Note: the PDK is modified. The flow below ran on IHP SG13G2 with a modified .lib file, in which the cells' delays, pin capacitances and power were randomly rescaled. The results are therefore not those of the original IHP SG13G2. The other PDK files (.lef, .gds, wire RC) are unchanged.

### config.mk
export PLATFORM = ihp-sg13g2
export DESIGN_NAME = seg7_scan_mux
export DESIGN_NICKNAME = d
export VERILOG_FILES = /design/src/rtl/seg7_scan_mux.sv
export SDC_FILE = /design/constraint.sdc
export NUM_CORES = 1
export LEC_CHECK = 0
export BUFFER_PORTS_ARGS = -buffer_cell sg13g2_buf_2
export CAP_MARGIN = 40
export CORE_MARGIN = 20
export CORE_UTILIZATION = 58
export DETAILED_ROUTE_END_ITERATION = 10
export LIB_FILES = /design/modified/sg13g2_stdcell_typ_1p20V_25C.lib
export MAX_ROUTING_LAYER = Metal4
export PLACE_DENSITY = 0.86
export SETUP_SLACK_MARGIN = 0.5
export SLEW_MARGIN = 20
export SYNTH_ARGS = -nofsm -noshare
export SYNTH_HDL_FRONTEND = slang
export SYNTH_SLANG_ARGS = --single-unit
### constraint.sdc
create_clock -name clk -period 2.79 [get_ports clk]
set_input_delay 0.1395 -clock clk [delete_from_list [all_inputs] [get_ports clk]]
set_output_delay 0.1395 -clock clk [all_outputs]
set_load 0.02 [all_outputs]
### src/rtl/seg7_scan_mux.sv
// ---------------------------------------------------------------------------
// seg7_scan_mux
//   Multiplexed seven-segment display driver. A packed BCD word plus one
//   decimal point per digit is accepted over a valid/ready handshake into a
//   pending buffer. It is copied into the active (displayed) buffer only at a
//   frame boundary, so a frame never mixes old and new digits. Digits are lit
//   one at a time, each preceded by an optional dark gap that suppresses
//   ghosting on the shared segment bus.
//
// Optional feature (compile-time macro LZ_BLANK_EN):
//   When defined, zero digits above the most significant nonzero digit are
//   blanked (seg_out = 0). digit_en still cycles, dp is still shown, and
//   digit 0 is never blanked. When undefined, every digit is decoded as-is.
//
// Parameters
//   NUM_DIGITS    digits scanned, index 0 = least significant
//   DWELL_CYCLES  clk cycles each digit is lit (>= 1)
//   BLANK_CYCLES  dark clk cycles before each digit (0 = no gap)
//
// Ports
//   clk         system clock
//   rst         synchronous reset, active-high
//   load_valid  load_bcd/load_dp are valid
//   load_ready  pending buffer is empty; load accepted when valid & ready
//   load_bcd    digit i = load_bcd[4i+3:4i]
//   load_dp     decimal point per digit
//   seg_out     active-high segments, [0]=a ... [6]=g
//   dp_out      decimal point of the lit digit
//   digit_en    one-hot digit select, all zero while dark
//   frame_done  one-cycle pulse in the last cycle of the last digit's dwell
// ---------------------------------------------------------------------------
module seg7_scan_mux #(
  parameter int NUM_DIGITS   = 4,
  parameter int DWELL_CYCLES = 250,
  parameter int BLANK_CYCLES = 8
) (
  input  logic                    clk,
  input  logic                    rst,
  input  logic                    load_valid,
  output logic                    load_ready,
  input  logic [4*NUM_DIGITS-1:0] load_bcd,
  input  logic [NUM_DIGITS-1:0]   load_dp,
  output logic [6:0]              seg_out,
  output logic                    dp_out,
  output logic [NUM_DIGITS-1:0]   digit_en,
  output logic                    frame_done
);

  localparam int CNT_MAX = (DWELL_CYCLES > BLANK_CYCLES) ? DWELL_CYCLES : BLANK_CYCLES;
  localparam int CNT_W   = $clog2(CNT_MAX + 1);
  localparam int IDX_W   = (NUM_DIGITS > 1) ? $clog2(NUM_DIGITS) : 1;

  localparam logic [CNT_W-1:0] DWELL_LAST = CNT_W'(DWELL_CYCLES - 1);
  // Unused when there is no gap (BLANK is then never entered).
  localparam logic [CNT_W-1:0] BLANK_LAST = CNT_W'((BLANK_CYCLES > 0) ? BLANK_CYCLES - 1 : 0);
  localparam logic [IDX_W-1:0] IDX_LAST   = IDX_W'(NUM_DIGITS - 1);

  typedef enum logic {
    ST_BLANK = 1'b0,
    ST_SHOW  = 1'b1
  } state_t;

  // With no gap the scan starts directly on digit 0.
  localparam state_t ST_RESET = (BLANK_CYCLES == 0) ? ST_SHOW : ST_BLANK;

  state_t                  state_reg, state_next;
  logic [CNT_W-1:0]        cnt_reg, cnt_next;
  logic [IDX_W-1:0]        idx_reg, idx_next;

  logic [4*NUM_DIGITS-1:0] active_bcd_reg;
  logic [NUM_DIGITS-1:0]   active_dp_reg;
  logic [4*NUM_DIGITS-1:0] pending_bcd_reg;
  logic [NUM_DIGITS-1:0]   pending_dp_reg;
  logic                    pending_full_reg;

  logic                    lit;
  logic [6:0]              digit_seg [NUM_DIGITS];

  // Values 10-15 are not BCD and render dark.
  function automatic logic [6:0] seg_decode(input logic [3:0] v);
    logic [6:0] s;
    case (v)
      4'd0:    s = 7'h3F;
      4'd1:    s = 7'h06;
      4'd2:    s = 7'h5B;
      4'd3:    s = 7'h4F;
      4'd4:    s = 7'h66;
      4'd5:    s = 7'h6D;
      4'd6:    s = 7'h7D;
      4'd7:    s = 7'h07;
      4'd8:    s = 7'h7F;
      4'd9:    s = 7'h6F;
      default: s = 7'h00;
    endcase
    return s;
  endfunction

  // -------------------------------------------------------------------------
  // Scan FSM: next state
  // -------------------------------------------------------------------------
  always_comb begin
    state_next = state_reg;
    cnt_next   = cnt_reg + 1'b1;
    idx_next   = idx_reg;
    case (state_reg)
      ST_BLANK: begin
        if (cnt_reg == BLANK_LAST) begin
          cnt_next   = '0;
          state_next = ST_SHOW;
        end
      end
      ST_SHOW: begin
        if (cnt_reg == DWELL_LAST) begin
          cnt_next   = '0;
          idx_next   = (idx_reg == IDX_LAST) ? '0 : idx_reg + 1'b1;
          state_next = (BLANK_CYCLES == 0) ? ST_SHOW : ST_BLANK;
        end
      end
      default: begin
        cnt_next   = '0;
        state_next = ST_RESET;
      end
    endcase
  end

  // -------------------------------------------------------------------------
  // State, buffers and handshake
  // -------------------------------------------------------------------------
  always_ff @(posedge clk) begin
    if (rst) begin
      state_reg        <= ST_RESET;
      cnt_reg          <= '0;
      idx_reg          <= '0;
      active_bcd_reg   <= '0;
      active_dp_reg    <= '0;
      pending_bcd_reg  <= '0;
      pending_dp_reg   <= '0;
      pending_full_reg <= 1'b0;
    end else begin
      state_reg <= state_next;
      cnt_reg   <= cnt_next;
      idx_reg   <= idx_next;
      // Commit needs pending_full and accept needs it clear, so the two
      // are mutually exclusive. A load accepted in the frame_done cycle
      // waits for the following boundary.
      if (frame_done && pending_full_reg) begin
        active_bcd_reg   <= pending_bcd_reg;
        active_dp_reg    <= pending_dp_reg;
        pending_full_reg <= 1'b0;
      end else if (load_valid && !pending_full_reg) begin
        pending_bcd_reg  <= load_bcd;
        pending_dp_reg   <= load_dp;
        pending_full_reg <= 1'b1;
      end
    end
  end

  // -------------------------------------------------------------------------
  // Per-digit segment patterns from the active buffer
  // -------------------------------------------------------------------------
  for (genvar gi = 0; gi < NUM_DIGITS; gi++) begin : g_digit
    logic [3:0] digit_val;
    assign digit_val = active_bcd_reg[4*gi +: 4];
`ifdef LZ_BLANK_EN
    if (gi == 0) begin : g_lsd
      assign digit_seg[gi] = seg_decode(digit_val);
    end else begin : g_upper
      // Blank when this digit and everything above it are zero.
      logic upper_zero;
      assign upper_zero    = (active_bcd_reg[4*NUM_DIGITS-1:4*gi] == '0);
      assign digit_seg[gi] = upper_zero ? 7'h00 : seg_decode(digit_val);
    end
`else
    assign digit_seg[gi] = seg_decode(digit_val);
`endif
  end

  // -------------------------------------------------------------------------
  // Outputs: decoded from registers only
  // -------------------------------------------------------------------------
  assign lit        = (state_reg == ST_SHOW);
  assign load_ready = !pending_full_reg;
  assign frame_done = lit && (idx_reg == IDX_LAST) && (cnt_reg == DWELL_LAST);

  always_comb begin
    digit_en = '0;
    seg_out  = 7'h00;
    dp_out   = 1'b0;
    if (lit) begin
      digit_en[idx_reg] = 1'b1;
      seg_out           = digit_seg[idx_reg];
      dp_out            = active_dp_reg[idx_reg];
    end
  end

endmodule

### ihp-sg13g2_excerpts/config.mk
# From ihp-sg13g2/config.mk (excerpt)
# The design's config.mk overrides what is set with ?=.
export DONT_USE_CELLS += \
sg13g2_lgcp_1 \
sg13g2_sighold \
sg13g2_slgcp_1 \
sg13g2_dfrbp_2
export MIN_ROUTING_LAYER    ?= Metal2
export MAX_ROUTING_LAYER    ?= Metal5
### ihp-sg13g2_excerpts/tech.lef
# From ihp-sg13g2/lef/sg13g2_tech.lef (excerpt)
LAYER Metal2
  TYPE ROUTING ;
  DIRECTION VERTICAL ;
  PITCH 0.48 ;
  WIDTH 0.20 ;
END Metal2
LAYER Metal3
  TYPE ROUTING ;
  DIRECTION HORIZONTAL ;
  PITCH 0.42 ;
  WIDTH 0.20 ;
END Metal3
LAYER Metal4
  TYPE ROUTING ;
  DIRECTION VERTICAL ;
  PITCH 0.48 ;
  WIDTH 0.20 ;
END Metal4
LAYER Metal5
  TYPE ROUTING ;
  DIRECTION HORIZONTAL ;
  PITCH 0.42 ;
  WIDTH 0.20 ;
END Metal5
# From ihp-sg13g2/lef/sg13g2_stdcell.lef (excerpt)
SITE CoreSite
  CLASS CORE ;
  SIZE 0.48 BY 3.78 ;
END CoreSite
### ihp-sg13g2_excerpts/setRC.tcl
# From ihp-sg13g2/setRC.tcl (excerpt)
# kohm/um and pF/um, for estimates until the routed wires are extracted.
set_layer_rc -layer Metal2 -resistance 2.53519E-03 -capacitance 1.69121E-04
set_layer_rc -layer Metal3 -resistance 1.54329E-03 -capacitance 1.82832E-04
set_layer_rc -layer Metal4 -resistance 6.31424E-04 -capacitance 1.66454E-04
set_layer_rc -layer Metal5 -resistance 6.84051E-04 -capacitance 8.57431E-05
set_wire_rc -signal -resistance 2.07259E-03 -capacitance 1.73072E-04
set_wire_rc -clock -resistance 2.48603E-03 -capacitance 1.44812E-04
### ihp-sg13g2_excerpts/modified/cells.lib
/* modified .lib (not the original values) */
/* An excerpt, not the whole library; the values are the modified ones that the flow read. Cells:
   for some kinds of gate, the type with the most total area after synthesis. Some cells of the
   worst setup path after layout are included. Delay tables are given for some arcs of that path,
   cut to the rows and columns near its slews and loads. Where several tables fit an arc's edges,
   the slowest sets its delay; tables that set no delay on this path are left out. Further tables
   are examples, with their first few index points only. Everything else is left out. */
/* /design/modified/sg13g2_stdcell_typ_1p20V_25C.lib (modified) */
library (sg13g2_stdcell_typ_1p20V_25C) {
  delay_model : table_lookup;
  capacitive_load_unit (1,pf);
  leakage_power_unit : "1pW";
  time_unit : "1ns";
  voltage_unit : "1V";
  input_threshold_pct_fall : 50;
  input_threshold_pct_rise : 50;
  nom_voltage : 1.2;
  output_threshold_pct_fall : 50;
  output_threshold_pct_rise : 50;
  slew_lower_threshold_pct_fall : 20;
  slew_lower_threshold_pct_rise : 20;
  slew_upper_threshold_pct_fall : 80;
  slew_upper_threshold_pct_rise : 80;
  power_lut_template (POWER_7x7ds1) {
    variable_1 : input_transition_time;
    variable_2 : total_output_net_capacitance;
  }
  lu_table_template (TIMING_DELAY_7x7ds1) {
    variable_1 : input_net_transition;
    variable_2 : total_output_net_capacitance;
  }
  power_lut_template (passive_POWER_7x1ds1) {
    variable_1 : input_transition_time;
  }
  cell (sg13g2_a21oi_1) {
    area : 9.072;
    cell_leakage_power : 101.885;
    pin (Y) {
      direction : "output";
      function : "!((A1*A2)+B1)";
      timing () {
        related_pin : "A2";
        timing_sense : negative_unate;
        timing_type : combinational;
        cell_rise (TIMING_DELAY_7x7ds1) {
          index_1 ("0.0186, 0.0966");
          index_2 ("0.001, 0.0234, 0.039");
          values ( \
            "0.0631873, 0.214419, 0.318318", \
            "0.0955932, 0.252583, 0.356644" \
          );
        }
      }
      internal_power () {
        related_pin : "B1";
        rise_power (POWER_7x7ds1) {
          index_1 ("0.0186, 0.0966, 0.174");
          index_2 ("0.001, 0.0234, 0.039");
          values ( \
            "0.00216068, 0.00259179, 0.00255202", \
            "0.00210341, 0.00235201, 0.00239829", \
            "0.00225179, 0.00227825, 0.00233558" \
          );
        }
      }
    }
    pin (A1) {
      direction : "input";
      capacitance : 0.00289336;
    }
    pin (A2) {
      direction : "input";
      capacitance : 0.00292751;
    }
    pin (B1) {
      direction : "input";
      capacitance : 0.00276316;
    }
  }
  cell (sg13g2_a221oi_1) {
    area : 14.5152;
    pin (Y) {
      direction : "output";
      function : "!((A1*A2)+(B1*B2)+C1)";
      timing () {
        related_pin : "C1";
        timing_sense : negative_unate;
        timing_type : combinational;
        when : "(!A1 * !A2 * B1 * !B2)";
        cell_fall (TIMING_DELAY_7x7ds1) {
          index_1 ("0.0186, 0.0966, 0.174");
          index_2 ("0.001, 0.0234");
          values ( \
            "0.028941, 0.088158", \
            "0.0577831, 0.141728", \
            "0.0733621, 0.182099" \
          );
        }
      }
    }
    pin (A1) {
      direction : "input";
      capacitance : 0.00284789;
    }
    pin (A2) {
      direction : "input";
      capacitance : 0.00288237;
    }
    pin (B1) {
      direction : "input";
      capacitance : 0.00280755;
    }
    pin (B2) {
      direction : "input";
      capacitance : 0.00289977;
    }
    pin (C1) {
      direction : "input";
      capacitance : 0.00274166;
    }
  }
  cell (sg13g2_and2_1) {
    area : 9.072;
    cell_leakage_power : 126.601;
    pin (X) {
      direction : "output";
      function : "(A*B)";
      timing () {
        related_pin : "A";
        timing_sense : positive_unate;
        timing_type : combinational;
        cell_rise (TIMING_DELAY_7x7ds1) {
          index_1 ("0.0966, 0.174, 0.3294");
          index_2 ("0.001, 0.0234");
          values ( \
            "0.104396, 0.17834", \
            "0.126788, 0.201607", \
            "0.158434, 0.236345" \
          );
        }
      }
    }
    pin (A) {
      direction : "input";
      capacitance : 0.00325448;
    }
    pin (B) {
      direction : "input";
      capacitance : 0.00324623;
    }
  }
  cell (sg13g2_buf_1) {
    area : 7.2576;
    pin (X) {
      direction : "output";
      function : "A";
      timing () {
        related_pin : "A";
        timing_sense : positive_unate;
        timing_type : combinational;
        cell_rise (TIMING_DELAY_7x7ds1) {
          index_1 ("0.0966, 0.174, 0.3294");
          index_2 ("0.0234, 0.039, 0.0648");
          values ( \
            "0.177581, 0.229521, 0.314981", \
            "0.203227, 0.255068, 0.340672", \
            "0.241218, 0.292961, 0.378178" \
          );
        }
      }
    }
    pin (A) {
      direction : "input";
      capacitance : 0.0026708;
    }
  }
  cell (sg13g2_buf_8) {
    area : 23.5872;
    cell_leakage_power : 990.547;
    pin (X) {
      direction : "output";
      function : "A";
    }
    pin (A) {
      direction : "input";
      capacitance : 0.0101076;
    }
  }
  cell (sg13g2_dfrbpq_1) {
    area : 48.9888;
    cell_leakage_power : 536.042;
    pin (Q) {
      direction : "output";
      function : "IQ";
      timing () {
        related_pin : "CLK";
        timing_sense : non_unate;
        timing_type : rising_edge;
        cell_rise (TIMING_DELAY_7x7ds1) {
          index_1 ("0.0186, 0.0966");
          index_2 ("0.001, 0.0234, 0.039");
          values ( \
            "0.157875, 0.223772, 0.267521", \
            "0.195822, 0.262299, 0.306165" \
          );
        }
      }
    }
    pin (CLK) {
      direction : "input";
      capacitance : 0.00254811;
      internal_power () {
        rise_power (passive_POWER_7x1ds1) {
          index_1 ("0.0186, 0.0966, 0.174");
          values ( \
            "0.017233, 0.0166304, 0.0166716" \
          );
        }
      }
    }
    pin (D) {
      direction : "input";
      capacitance : 0.00130605;
    }
    pin (RESET_B) {
      direction : "input";
      capacitance : 0.00467973;
    }
    ff (IQ,IQN) {
      clear : "RESET_B'";
      clocked_on : "CLK";
      next_state : "D";
    }
  }
  cell (sg13g2_inv_1) {
    area : 5.4432;
    cell_leakage_power : 69.9336;
    pin (Y) {
      direction : "output";
      function : "!(A)";
      timing () {
        related_pin : "A";
        timing_sense : negative_unate;
        timing_type : combinational;
        cell_rise (TIMING_DELAY_7x7ds1) {
          index_1 ("0.0186, 0.0966");
          index_2 ("0.001, 0.0234, 0.039");
          values ( \
            "0.0197421, 0.081501, 0.123012", \
            "0.0382401, 0.122284, 0.165448" \
          );
        }
      }
    }
    pin (A) {
      direction : "input";
      capacitance : 0.00275275;
    }
  }
  cell (sg13g2_mux4_1) {
    area : 38.1024;
    cell_leakage_power : 753.26;
    pin (X) {
      direction : "output";
      function : "(A0*(!S0*!S1))+(A1*(S0*!S1))+(A2*(!S0*S1))+(A3*(S0*S1))";
      timing () {
        related_pin : "A0";
        timing_sense : positive_unate;
        timing_type : combinational;
        cell_rise (TIMING_DELAY_7x7ds1) {
          index_1 ("0.0186, 0.0966, 0.174");
          index_2 ("0.001, 0.0234");
          values ( \
            "0.127868, 0.201973", \
            "0.158515, 0.232745", \
            "0.184143, 0.259254" \
          );
        }
      }
    }
    pin (A0) {
      direction : "input";
      capacitance : 0.00247634;
    }
    pin (A1) {
      direction : "input";
      capacitance : 0.00245617;
    }
    pin (A2) {
      direction : "input";
      capacitance : 0.00247513;
    }
    pin (A3) {
      direction : "input";
      capacitance : 0.0025301;
    }
    pin (S0) {
      direction : "input";
      capacitance : 0.00734141;
    }
    pin (S1) {
      direction : "input";
      capacitance : 0.00446606;
    }
  }
  cell (sg13g2_nand2_1) {
    area : 7.2576;
    cell_leakage_power : 69.8712;
    pin (Y) {
      direction : "output";
      function : "!(A*B)";
      internal_power () {
        related_pin : "B";
        rise_power (POWER_7x7ds1) {
          index_1 ("0.0186, 0.0966, 0.174");
          index_2 ("0.001, 0.0234");
          values ( \
            "0.00186061, 0.00200133", \
            "0.0017151, 0.00187149", \
            "0.00182606, 0.00181267" \
          );
        }
      }
    }
    pin (A) {
      direction : "input";
      capacitance : 0.00349198;
    }
    pin (B) {
      direction : "input";
      capacitance : 0.00360353;
    }
  }
  cell (sg13g2_nand3_1) {
    area : 9.072;
    pin (Y) {
      direction : "output";
      function : "!(A*B*C)";
      timing () {
        related_pin : "B";
        timing_sense : negative_unate;
        timing_type : combinational;
        cell_fall (TIMING_DELAY_7x7ds1) {
          index_1 ("0.174, 0.3294");
          index_2 ("0.001, 0.0234");
          values ( \
            "0.0839001, 0.221512", \
            "0.104002, 0.268418" \
          );
        }
      }
    }
    pin (A) {
      direction : "input";
      capacitance : 0.00348452;
    }
    pin (B) {
      direction : "input";
      capacitance : 0.00364148;
    }
    pin (C) {
      direction : "input";
      capacitance : 0.0036048;
    }
  }
  cell (sg13g2_nor2_1) {
    area : 7.2576;
    cell_leakage_power : 82.9235;
    pin (Y) {
      direction : "output";
      function : "!(A+B)";
      timing () {
        related_pin : "A";
        timing_sense : negative_unate;
        timing_type : combinational;
        cell_rise (TIMING_DELAY_7x7ds1) {
          index_1 ("0.0186, 0.0966, 0.174");
          index_2 ("0.001, 0.0234, 0.039");
          values ( \
            "0.0331388, 0.136604, 0.20753", \
            "0.0518324, 0.161192, 0.232356", \
            "0.0619897, 0.182645, 0.254717" \
          );
        }
      }
    }
    pin (A) {
      direction : "input";
      capacitance : 0.00407451;
    }
    pin (B) {
      direction : "input";
      capacitance : 0.00391154;
    }
  }
  cell (sg13g2_o21ai_1) {
    area : 9.072;
    cell_leakage_power : 192.493;
    pin (Y) {
      direction : "output";
      function : "!((A1+A2)*B1)";
      timing () {
        related_pin : "A1";
        timing_sense : negative_unate;
        timing_type : combinational;
        cell_rise (TIMING_DELAY_7x7ds1) {
          index_1 ("0.0186, 0.0966");
          index_2 ("0.001, 0.0234, 0.039");
          values ( \
            "0.0835519, 0.279534, 0.41373", \
            "0.119185, 0.32004, 0.45459" \
          );
        }
      }
    }
    pin (A1) {
      direction : "input";
      capacitance : 0.00289953;
    }
    pin (A2) {
      direction : "input";
      capacitance : 0.00287292;
    }
    pin (B1) {
      direction : "input";
      capacitance : 0.00276028;
    }
  }
  cell (sg13g2_or2_1) {
    area : 9.072;
    cell_leakage_power : 155.108;
    pin (X) {
      direction : "output";
      function : "(A+B)";
      timing () {
        related_pin : "A";
        timing_sense : positive_unate;
        timing_type : combinational;
        cell_rise (TIMING_DELAY_7x7ds1) {
          index_1 ("0.0186, 0.0966, 0.174");
          index_2 ("0.001, 0.0234");
          values ( \
            "0.0552394, 0.119894", \
            "0.0916598, 0.156827", \
            "0.115147, 0.181167" \
          );
        }
      }
    }
    pin (A) {
      direction : "input";
      capacitance : 0.00254281;
    }
    pin (B) {
      direction : "input";
      capacitance : 0.00236603;
    }
  }
  cell (sg13g2_tiehi) {
    area : 7.2576;
    cell_leakage_power : 92.3251;
    pin (L_HI) {
      direction : "output";
      function : "1";
    }
  }
  cell (sg13g2_xor2_1) {
    area : 14.5152;
    cell_leakage_power : 212.54;
    pin (X) {
      direction : "output";
      function : "(A^B)";
      timing () {
        related_pin : "A";
        timing_sense : non_unate;
        timing_type : combinational;
        cell_rise (TIMING_DELAY_7x7ds1) {
          index_1 ("0.0186, 0.0966");
          index_2 ("0.001, 0.0234, 0.039");
          values ( \
            "0.0669479, 0.21736, 0.320378", \
            "0.0995671, 0.255094, 0.358447" \
          );
        }
      }
    }
    pin (A) {
      direction : "input";
      capacitance : 0.00666451;
    }
    pin (B) {
      direction : "input";
      capacitance : 0.00595731;
    }
  }
}
Results with the modified .lib:
Cells and area after synthesis, for the excerpt's cell types
- instances and area (library cell ; count ; area of all instances (um^2)):
    dfrbpq_1 ; 80 ; 3919.1
    nand2_1 ; 67 ; 486.3
    a21oi_1 ; 48 ; 435.5
    o21ai_1 ; 35 ; 317.5
    mux4_1 ; 8 ; 304.8
    nor2_1 ; 31 ; 225.0
    nand3_1 ; 23 ; 208.7
    buf_8 ; 8 ; 188.7
    xor2_1 ; 12 ; 174.2
    a221oi_1 ; 11 ; 159.7
    and2_1 ; 16 ; 145.2
    buf_1 ; 15 ; 108.9
    inv_1 ; 16 ; 87.1
    or2_1 ; 8 ; 72.6
    tiehi ; 1 ; 7.3
    types not in the excerpt (18) ; 93 ; 1081.3
    all cells ; 472 ; 7921.6

Slew, load and delay along the final worst setup path
Extracted parasitics: loads include the wires, and delays are computed at the effective capacitance, not at the whole load.
- path kind: register to register
- clock arrival at the launching flip-flop: 0.4456 ns
- arc by arc (library cell ; timing arc ; transitions ; input wire delay (ns) ; slew at the input (ns) ; load capacitance (pF) ; arc delay (ns) ; output arrival (ns)):
    dfrbpq_1 ; CLK -> Q ; rise -> rise ; 0.0000 ; 0.0426 ; 0.0289 ; 0.2510 ; 0.6965
    and2_1 ; B -> X ; rise -> rise ; 0.0002 ; 0.1241 ; 0.0104 ; 0.1469 ; 0.8437
    and4_1 ; C -> X ; rise -> rise ; 0.0001 ; 0.0583 ; 0.0512 ; 0.3305 ; 1.1742
    buf_1 ; A -> X ; rise -> rise ; 0.0020 ; 0.2332 ; 0.0352 ; 0.2566 ; 1.4327
    buf_1 ; A -> X ; rise -> rise ; 0.0009 ; 0.1783 ; 0.0395 ; 0.2577 ; 1.6913
    nand3_1 ; B -> Y ; rise -> fall ; 0.0003 ; 0.1982 ; 0.0056 ; 0.1162 ; 1.8077
    a21oi_1 ; A2 -> Y ; fall -> rise ; 0.0001 ; 0.0772 ; 0.0116 ; 0.1614 ; 1.9691
    buf_1 ; A -> X ; rise -> rise ; 0.0001 ; 0.1478 ; 0.0332 ; 0.2270 ; 2.1962
    and2_1 ; A -> X ; rise -> rise ; 0.0003 ; 0.1683 ; 0.0127 ; 0.1642 ; 2.3607
    a221oi_1 ; C1 -> Y ; rise -> fall ; 0.0001 ; 0.0709 ; 0.0020 ; 0.0518 ; 2.4126
- arrival time: 2.4126 ns
- required time: 3.0936 ns
- path slack: 0.6810 ns

Results with the modified .lib:
==> reports/qor.yml <==
yosys:
  synth_top_area_share_pct: 49.5
  yosysSeqAreaShare_pct: 49.5
  ys_seq_elements: 80
  yosys_warnings: 1
  synth_cell_types: 33
  synth_largest_area_cell: "dfrbpq_1"
  synth_area_um2: 7920
  ys_top_cells_by_area: "dfrbpq_1 49%, nand2_1 6.1%, a21oi_1 5.5%, o21ai_1 4.0%, mux4_1 3.8%"
  synth.avg_cell_area_um2: 16.8
  postSynthCellCount: 472
clocking:
  htreeDepth: 4
  path_clk_slew_ns: 0.04
  clkLatencyLatePin_ns: 0.45
  cts_setup_buffers: 0
  clk_path_buf_depth: 2
  cts_root_buf: "buf_4"
  cts_tree: "done"
  cts_made_buffers: 17
  cts_resized: 0
  numClockSinks: 80
status:
  violations: "max-fanout violations"
  outcome: "complete, but fails checks"
final_layout:
  largest_reg_flops: 28
  layout_common_cells: "80 x dfrbpq_1, 80 x tiehi, 67 x nand2_1"
  drive_gt1_share_pct: 10.0
  area_delta_synth_final_pct: 18.9
  antenna_cells: 0
  nNetsFinal: 653
  nFillCells: 574
detailed_routing:
  post_drt_via_cell_ratio: 5.92
  num_vias: 3717
  drt-total-wl_um: 14300
  drcViolationCount: 0
  initialDrtViolationCount: 269
  ant_nets: 0
  avgRoutedWirePerCell_um: 22.7
  first_pass_iters: 4
power:
  p_sw_share_pct: 10.2
  p_seq_share_pct: 68.2
  p_leak_nw: 426
  vdd_drop_max_mv: 7.94
  power_frac_comb_pct: 3.2
  power_density_nw_per_um2: 372
  switchingPower_mw: 0.356
  internal-power_mw: 3.14
  p_clk_share_pct: 28.6
  power.total_mw: 3.50
grt:
  grtUsagemetal2_pct: 21.9
  grt_pass1_vias: 3726
  grt_pass1_wl_um: 23000
  grt_max_degree: 17
  grt.busiest_layer: "Metal2"
  grt_use_metal4_pct: 0.208
  gr-total-overflow: 0
  track_usage_pct: 11.5
  antenna_found_initial: 0
  use_metal3_pct: 12.1
timing:
  rsz0062_at_grt: "no"
  tightest_slew_ns: 0.440
  fin_tns_setup_ns: 0
  max_freq_mhz: 474
  maxSlewViolCount: 0
  post-route-min-period_ns: 2.11
  slew_headroom_pct: 82.4
  fin_crit_sh_pct: 75.6
  drv_fanout: 1
  hold_violations: 0
  fin_skew_ns: 0.0152
  setup_viol: 0
  whs_ns: 0.303
critical_path:
  required_ns: 3.09
  start_kind: "flip-flop"
  crit_type: "reg -> reg"
  cp_max_fo: 8
  cp_data_arrival_time_ns: 2.41
  cp-end-kind: "flip-flop"
die:
  die_area_um2: 24600
  die_h_um: 157
  pin_count: 37
  floorplan.initialDensity_pct: 59.9
  nWellTaps: 0
  num_rows: 30
  die_w_um: 157
  core_area_um2: 13200
place:
  dp_hpwl_um: 10900
  place.gp.congestion: 0.631
  io_buffers: 36
min_path:
  hp-class: "reg -> reg"
run:
  drv_cap: 0
Yosys cell counts, drive strengths merged:
cell	number
mux2	7
nand3	23
buf	34
a21o	7
or2	8
nor3	12
nand4	6
o21ai	35
a21oi	54
inv	16
and4	1
nor2b	12
and2	17
xor2	12
mux4	8
a22oi	2
tiehi	1
dfrbpq	80
nand2	69
nand2b	6
nor2	31
nor4	9
and3	4
or4	2
a221oi	11
xnor2	5
power groups by stage:
stage	Combinational [mW]	Sequential, mW	Clock (mW)
2_1_floorplan	0.0544	2.41	0
3_3_place_gp	0.0759	2.42	0
6_report	0.111	2.39	1.00
3_5_place_dp	0.0780	2.42	0
4_1_cts	0.107	2.39	1.01
5_1_grt	0.121	2.39	1.07
through the flow:
stage | setup WS [ns] | cells | instance area, um2 | util [%]
floorplan | 1.37 | 551 | 8500 | -
global placement | 0.807 | 589 | 8660 | 65.5
detailed placement | 0.740 | 589 | 8660 | 65.5
CTS | 0.714 | 628 | 9410 | 71.2
global route | 0.502 | 628 | 9410 | 71.2
finish | 0.681 | 628 | 9410 | 71.2
worst max-delay path, stage by stage, from the launching register on:
cell and delay [ns]:
dfrbpq_1 0.25, and2_1 0.15, and4_1 0.33, buf_1 0.26
buf_1 0.26, nand3_1 0.12, a21oi_1 0.16, buf_1 0.23
and2_1 0.16, a221oi_1 0.05
timing repair:
action,in CTS,in global routing
hold buffers,22,0
setup endpoints to repair,0,0
hold endpoints to repair,25,0
cells by family after synthesis:
group                     Yosys count  share of synthesized area, %
DFF                                80                          49.5
xor gates and xnor gates           17                          3.12
and+or+nand+nor                   200                          21.5
AOI/OAI and AO/OA                 109                          14.0
buffers and inverters              50                          6.39
muxes                              15                          5.45
other                               1                        0.0916
area by class of cell:
class / count / area, um2 / area share, %
clock buffer: 17 / 392 / 4.16
inverter: 16 / 87.1 / 0.925
multi-input combinational: 341 / 3490 / 37.1
sequential: 80 / 3920 / 41.6
tie: 80 / 581 / 6.17
timing repair buffer: 94 / 947 / 10.1
routing by layer:
| metal | vias up | routed length [um] |
|---|---|---|
| Metal4 | 0 | 590 |
| Metal1 | 1938 | - |
| Metal5 | - | 0 |
| Metal3 | 117 | 5930 |
| Metal2 | 1662 | 7730 |
final timing paths:
path	start	end	slack, ns	depth (start not counted)
worst max-delay path	cnt_reg[0]	digit_seg[21]	0.68	9
worst min register to register	active_dp_reg[2]	active_dp_reg[2]	0.30	2
worst max register to register	cnt_reg[0]	digit_seg[21]	0.68	9
worst min-delay path	active_dp_reg[2]	active_dp_reg[2]	0.30	2
Power figures use the tool's default switching activity.
